==> src/rtl/periph_obi_arbiter.sv <==
// periph_obi_arbiter
//   Round-robin arbiter that shares one OBI slave port among NHARTS OBI
//   masters. One transaction is in flight at a time. A master that wins
//   without an immediate slave grant stays locked as the owner until it is
//   granted.
//
// Ports
//   clk_i, rst_ni    clock, asynchronous active-low reset
//   master_req_i     per-hart OBI request  (req, we, be, addr, wdata)
//   master_resp_o    per-hart OBI response (gnt, rvalid, rdata)
//   slave_req_o      forwarded request to the peripheral slave
//   slave_resp_i     response from the peripheral slave
//   busy_o           locked, or a response is outstanding
//   owner_o          current or last owner index (debug)

package periph_obi_pkg;
    typedef struct packed {
        logic        req;
        logic        we;
        logic [3:0]  be;
        logic [31:0] addr;
        logic [31:0] wdata;
    } obi_req_t;

    typedef struct packed {
        logic        gnt;
        logic        rvalid;
        logic [31:0] rdata;
    } obi_resp_t;
endpackage

module periph_obi_arbiter
    import periph_obi_pkg::*;
#(
    parameter int NHARTS = 3,
    parameter int IDX_W  = $clog2(NHARTS)
) (
    input  logic                    clk_i,
    input  logic                    rst_ni,
    input  obi_req_t  [NHARTS-1:0]  master_req_i,
    output obi_resp_t [NHARTS-1:0]  master_resp_o,
    output obi_req_t                slave_req_o,
    input  obi_resp_t               slave_resp_i,
    output logic                    busy_o,
    output logic      [IDX_W-1:0]   owner_o
);

    typedef enum logic {IDLE, WAIT_R} state_t;

    state_t             state;
    logic               locked;
    logic [IDX_W-1:0]   rr_ptr;
    logic [IDX_W-1:0]   owner;

    logic [IDX_W-1:0]   win;
    logic               any_req;
    logic [IDX_W-1:0]   sel;
    logic [IDX_W-1:0]   sel_next;
    logic               fwd;
    logic               acc;
    logic               rsp_vld;

    // Round-robin search starting at rr_ptr. Walking the offsets from the
    // farthest down to zero lets the closest requester overwrite the others.
    always_comb begin
        win     = '0;
        any_req = 1'b0;
        for (int i = NHARTS - 1; i >= 0; i--) begin
            if (master_req_i[(int'(rr_ptr) + i) % NHARTS].req) begin
                win     = IDX_W'((int'(rr_ptr) + i) % NHARTS);
                any_req = 1'b1;
            end
        end
    end

    // A locked owner is forwarded even with req low, so a misbehaving
    // owner simply presents req=0 and cannot be granted.
    assign sel      = locked ? owner : win;
    assign sel_next = (sel == IDX_W'(NHARTS - 1)) ? '0 : sel + 1'b1;

    // Outputs are gated by rst_ni so the reset values appear immediately
    // while reset is held, not only after the next edge.
    assign fwd     = rst_ni && (state == IDLE) && (locked || any_req);
    assign rsp_vld = rst_ni && (state == WAIT_R) && slave_resp_i.rvalid;

    always_comb begin
        slave_req_o = '0;
        if (fwd)
            slave_req_o = master_req_i[sel];
    end

    // A slave gnt with no forwarded request is ignored.
    assign acc = slave_req_o.req && slave_resp_i.gnt;

    always_comb begin
        master_resp_o = '0;
        for (int m = 0; m < NHARTS; m++) begin
            master_resp_o[m].gnt = acc && (sel == IDX_W'(m));
            if (rsp_vld && (owner == IDX_W'(m))) begin
                master_resp_o[m].rvalid = 1'b1;
                master_resp_o[m].rdata  = slave_resp_i.rdata;
            end
        end
    end

    always_ff @(posedge clk_i or negedge rst_ni) begin
        if (!rst_ni) begin
            state  <= IDLE;
            locked <= 1'b0;
            rr_ptr <= '0;
            owner  <= '0;
        end else begin
            case (state)
                IDLE: begin
                    if (acc) begin
                        owner  <= sel;
                        rr_ptr <= sel_next;
                        locked <= 1'b0;
                        state  <= WAIT_R;
                    end else if (!locked && any_req) begin
                        locked <= 1'b1;
                        owner  <= win;
                    end
                end
                WAIT_R: begin
                    // No arbitration in the rvalid cycle; next one starts in IDLE.
                    if (slave_resp_i.rvalid)
                        state <= IDLE;
                end
                default: state <= IDLE;
            endcase
        end
    end

    assign busy_o  = locked | (state == WAIT_R);
    assign owner_o = owner;

endmodule
==> config.mk <==
export PLATFORM = asap7
export DESIGN_NAME = periph_obi_arbiter
export DESIGN_NICKNAME = d
export VERILOG_FILES = /design/src/rtl/periph_obi_arbiter.sv
export SDC_FILE = /design/constraint.sdc
export NUM_CORES = 1
export LEC_CHECK = 0
export BUFFER_PORTS_ARGS = -buffer_cell BUFx2_ASAP7_75t_R
export CAP_MARGIN = 30
export CORE_AREA = 1 1 13.6 13.8
export CORNER = TC
export DETAILED_ROUTE_END_ITERATION = 8
export DIE_AREA = 0 0 14.6 14.8
export GPL_ROUTABILITY_DRIVEN = 0
export PLACE_DENSITY = 0.76
export SLEW_MARGIN = 10
export SYNTH_ARGS = -nofsm -noshare
export SYNTH_HDL_FRONTEND = slang
export SYNTH_SLANG_ARGS = --single-unit
==> constraint.sdc <==
# times in ps, capacitances in fF
create_clock -name clk_i -period 292 [get_ports clk_i]
set_input_delay 0 -clock clk_i [delete_from_list [all_inputs] [get_ports clk_i]]
set_output_delay 0 -clock clk_i [all_outputs]
set_load 0.5 [all_outputs]
==> run_results.csv <==
group,metric,value,unit
timing,hold_viol,0,
worst_setup_path,endpoint_kind,"primary output",
worst_setup_path,r2r_start,"locked",
grt,grt_pass1_vias,6021,
run_status,violations,"setup timing",
grt,grt_busiest_layer,"M2",
worst_setup_path,cp-startpoint,"locked",
timing,relSlewSlack,63.3,%
route,wl_per_cell,2.37,um
floorplanning,io_pins,421,
worst_setup_path,r2r_cells,8,
timing,max_freq,2.94,GHz
synth,yosysWarnings,1,
power,p_leak,84.2,nW
clock_tree,cts.clk_slew.worst_paths,11,ps
job,cap_violations,0,
power,p_total,1.11,mW
synth,synth_cell_types,30,
synth,syn_area,41.4,um2
timing,period_needed,340,ps
finish,final_core_util,48.2,%
floorplanning,die_h,14.8,um
worst_setup_path,start_kind,"register",
worst_setup_path,crit_path_top_delay_cell,"DFFASRHQNx1",
grt,use_m4,4.69,%
route,num_vias,6387,
finish,fin_cells,938,
grt,grt_pass1_wl,3190,um
placed_design,placedCellCount,925,
worst_setup_path,cpPeakStageDelay,76,ps
power,cellPowerDensity,14500,nW/um2
timing,fin_crit_sh,117,%
run_status,outcome,"complete, but fails checks",
clock_tree,clockBufferDepth,2,
finish,multi_input_area,35.1,um2
worst_setup_path,crit_buf_inv,3,
timing,worstMarginPinSlew,117,ps
clock_tree,numCtsBuffers,3,
grt,grtUsagem3,21.2,%
synth,avgSynthCellArea,0.0975,um2
worst_setup_path,crit_chain,"INVx2 > OA211x2 > BUFx6f > AO32x1 > BUFx2",
hold_path,worstHoldStart,"master_req_i[209]",
route,initialDrtViolationCount,264,
timing,fin_skew,1.02,ps
placed_design,place_hpwl,1870,um
clock_tree,htree_levels,1,
finish,fillers,901,
finish,nets,1092,
finish,seq_area,2.27,um2
clock_tree,cts-root-buf,"BUFx4",
floorplanning,core_area,159,um2
worst_setup_path,cp_num_cells,5,
finish,drive_above_1_share,78.0,%
timing,setup_ws,-48.5,ps
worst_setup_path,worstPathRequired,292,ps
worst_setup_path,path_max_fanout,66,
clock_tree,cts_tree,"done",
route,drc,0,
hold_path,hold_class,"in2reg",
route,antenna_left,0,
finish,area_delta_synth_final,84.8,%
floorplanning,die_x,14.6,um
timing,whs,2.07,ps
synth,synth-seq-cells,6,
grt,use_m2,24.6,%
clock_tree,clock_latency,45,ps
power,ir_worst_vdd,3.28,mV
finish,antenna_cells,0,
worst_setup_path,crit_arrival,340,ps
floorplanning,initial_core_util,26.1,%
timing,fin_setup_tns,-3116,ps
grt,grt_overflow_total,0,
floorplanning,rows,47,
grt,track_usage,11.5,%
route,first_pass_iters,4,
floorplanning,die-area,216,um2
route,routed_wirelength,2220,um
placed_design,numPortBuffers,420,
timing,setup_viol,73,
synth,ys_seq_area_share,5.49,%
synth,netlist_instances,425,
hold_path,holdPathStages,4,
clock_tree,cts_num_sinks,6,
worst_setup_path,crit_family,"compound AO/OA/AOI/OAI gates",
route,via_per_inst,6.81,
worst_setup_path,worstSetupPathType,"reg2out",
timing,slew_viol_final,0,
timing,rsz0062_at_grt,"yes",
grt,grt_max_degree,67,
[metrics by stage]
step / setup slack, ps / instance area [um2]
after global placement: -3.75 / 74.6
after CTS: -44.9 / 76.2
final: -48.5 / 76.6
after floorplan: -8.55 / 41.7
after global routing: -55.8 / 76.6
after detailed placement: -7.59 / 74.6
[cell usage in the layout, fill, tap and decap left out, drive strengths merged]
cell type  netlist  routed
DFFASRHQN        6       6
AND3             6       6
AO22             1       1
OAI21            3       3
AND2           170     170
AOI21            1       1
OA33             1       1
AND5             3       3
AOI221           1       1
OA21             4       4
OR2              1       1
OR4              1       1
OA31             2       2
INV             11      11
OR3              3       3
AO31             2       2
NOR2             1       1
AND4             2       2
AO211            2       2
AO221            1       1
AO21            74      74
AO32            69      69
TIEHI            1       6
NAND2            5       5
AO33             1       1
OA211            3       3
BUF             50     464
[cell families (layout without fill, tap and decap cells)]
kind of cell / Yosys count / in the layout / synth area share, %
and+or+nand+nor: 192 / 192 / 40.9
other: 1 / 6 / 0.106
AOI/OAI and AO/OA: 165 / 165 / 43.2
buffers and inverters: 61 / 475 / 10.4
DFF: 6 / 6 / 5.49
[area by class of cell]
class	instances	area share (%)
Sequential cell	6	2.97
Inverter	11	0.686
Timing Repair Buffer	461	46.2
Clock buffer	3	0.400
Tap cell	94	3.58
Multi-Input combinational cell	357	45.8
Tie cell	6	0.343
[synthesized netlist by cell type]
cell type / n / share of area, %
AND2x2: 170 / 36
AO21x1: 74 / 16
AO32x1: 69 / 19
BUFx2: 43 / 7.6
INVx1: 10 / 1.1
AND3x1: 6 / 1.3
DFFASRHQNx1: 6 / 5.5
BUFx3: 5 / 1.1
NAND2x1: 5 / 1.1
OA21x2: 4 / 0.99
AND5x1: 3 / 0.84
OA211x2: 3 / 0.84
OAI21x1: 3 / 0.84
OR3x1: 3 / 0.63
AND4x1: 2 / 0.49
AO211x2: 2 / 1.1
AO31x2: 2 / 1.1
BUFx4f: 2 / 0.56
OA31x2: 2 / 1.1
AO221x1: 1 / 0.35
AO22x1: 1 / 0.32
AO33x2: 1 / 0.35
AOI21x1: 1 / 0.28
AOI221x1: 1 / 0.49
INVx2: 1 / 0.14
NOR2x1: 1 / 0.21
OA33x2: 1 / 0.35
OR2x2: 1 / 0.21
OR4x1: 1 / 0.25
TIEHIx1: 1 / 0.11
[worst register-to-register path: cells and delay by family (launching register included)]
kind | cells | stage delay [ps]
AO/OA/AOI/OAI | 5 | 134
buffers and inverters | 2 | 53
flip-flops | 1 | 78
AND/OR/NAND/NOR | 1 | 8
[routing by layer]
| metal | wire [um] | vias up | part of all wire, % |
|---|---|---|---|
| M7 | 0 | - | 0 |
| M6 | 0 | 0 | 0 |
| M5 | 261 | 0 | 12 |
| M4 | 321 | 289 | 14 |
| M3 | 907 | 690 | 41 |
| M2 | 732 | 3016 | 33 |
| M1 | - | 2392 | - |
[flip-flops by register name, indices dropped and copies added, names as in the netlist]
name and cells:
locked 1, owner_o 2, rr_ptr 2, state 1
[path summary, 6_finish.rpt]
kind,end,slack [ps]
setup / recovery,slave_req_o[68],-48
hold reg to reg,owner_o[1],74
setup reg to reg,rr_ptr[1],2
min in group asynchronous,owner_o[0],4
hold / removal,owner_o[1],2
max in group asynchronous,locked,272
[timing repair]
| action | CTS | global route |
|---|---|---|
| resized for setup | 12 | 9 |
| hold buffers | 5 | 0 |
| endpoints found under the setup margin | 82 | 158 |
| hold endpoints to repair | 7 | 0 |
| setup buffers | 4 | 1 |
[where the power goes]
part           total, mW  leakage (nW)  internal (mW)  switching, mW
registers         0.0524          1.01         0.0399         0.0125
clock network     0.0265         0.358         0.0183        0.00826
logic               1.03          82.8          0.579          0.453
Note: power is estimated with default switching activity, not from simulation.
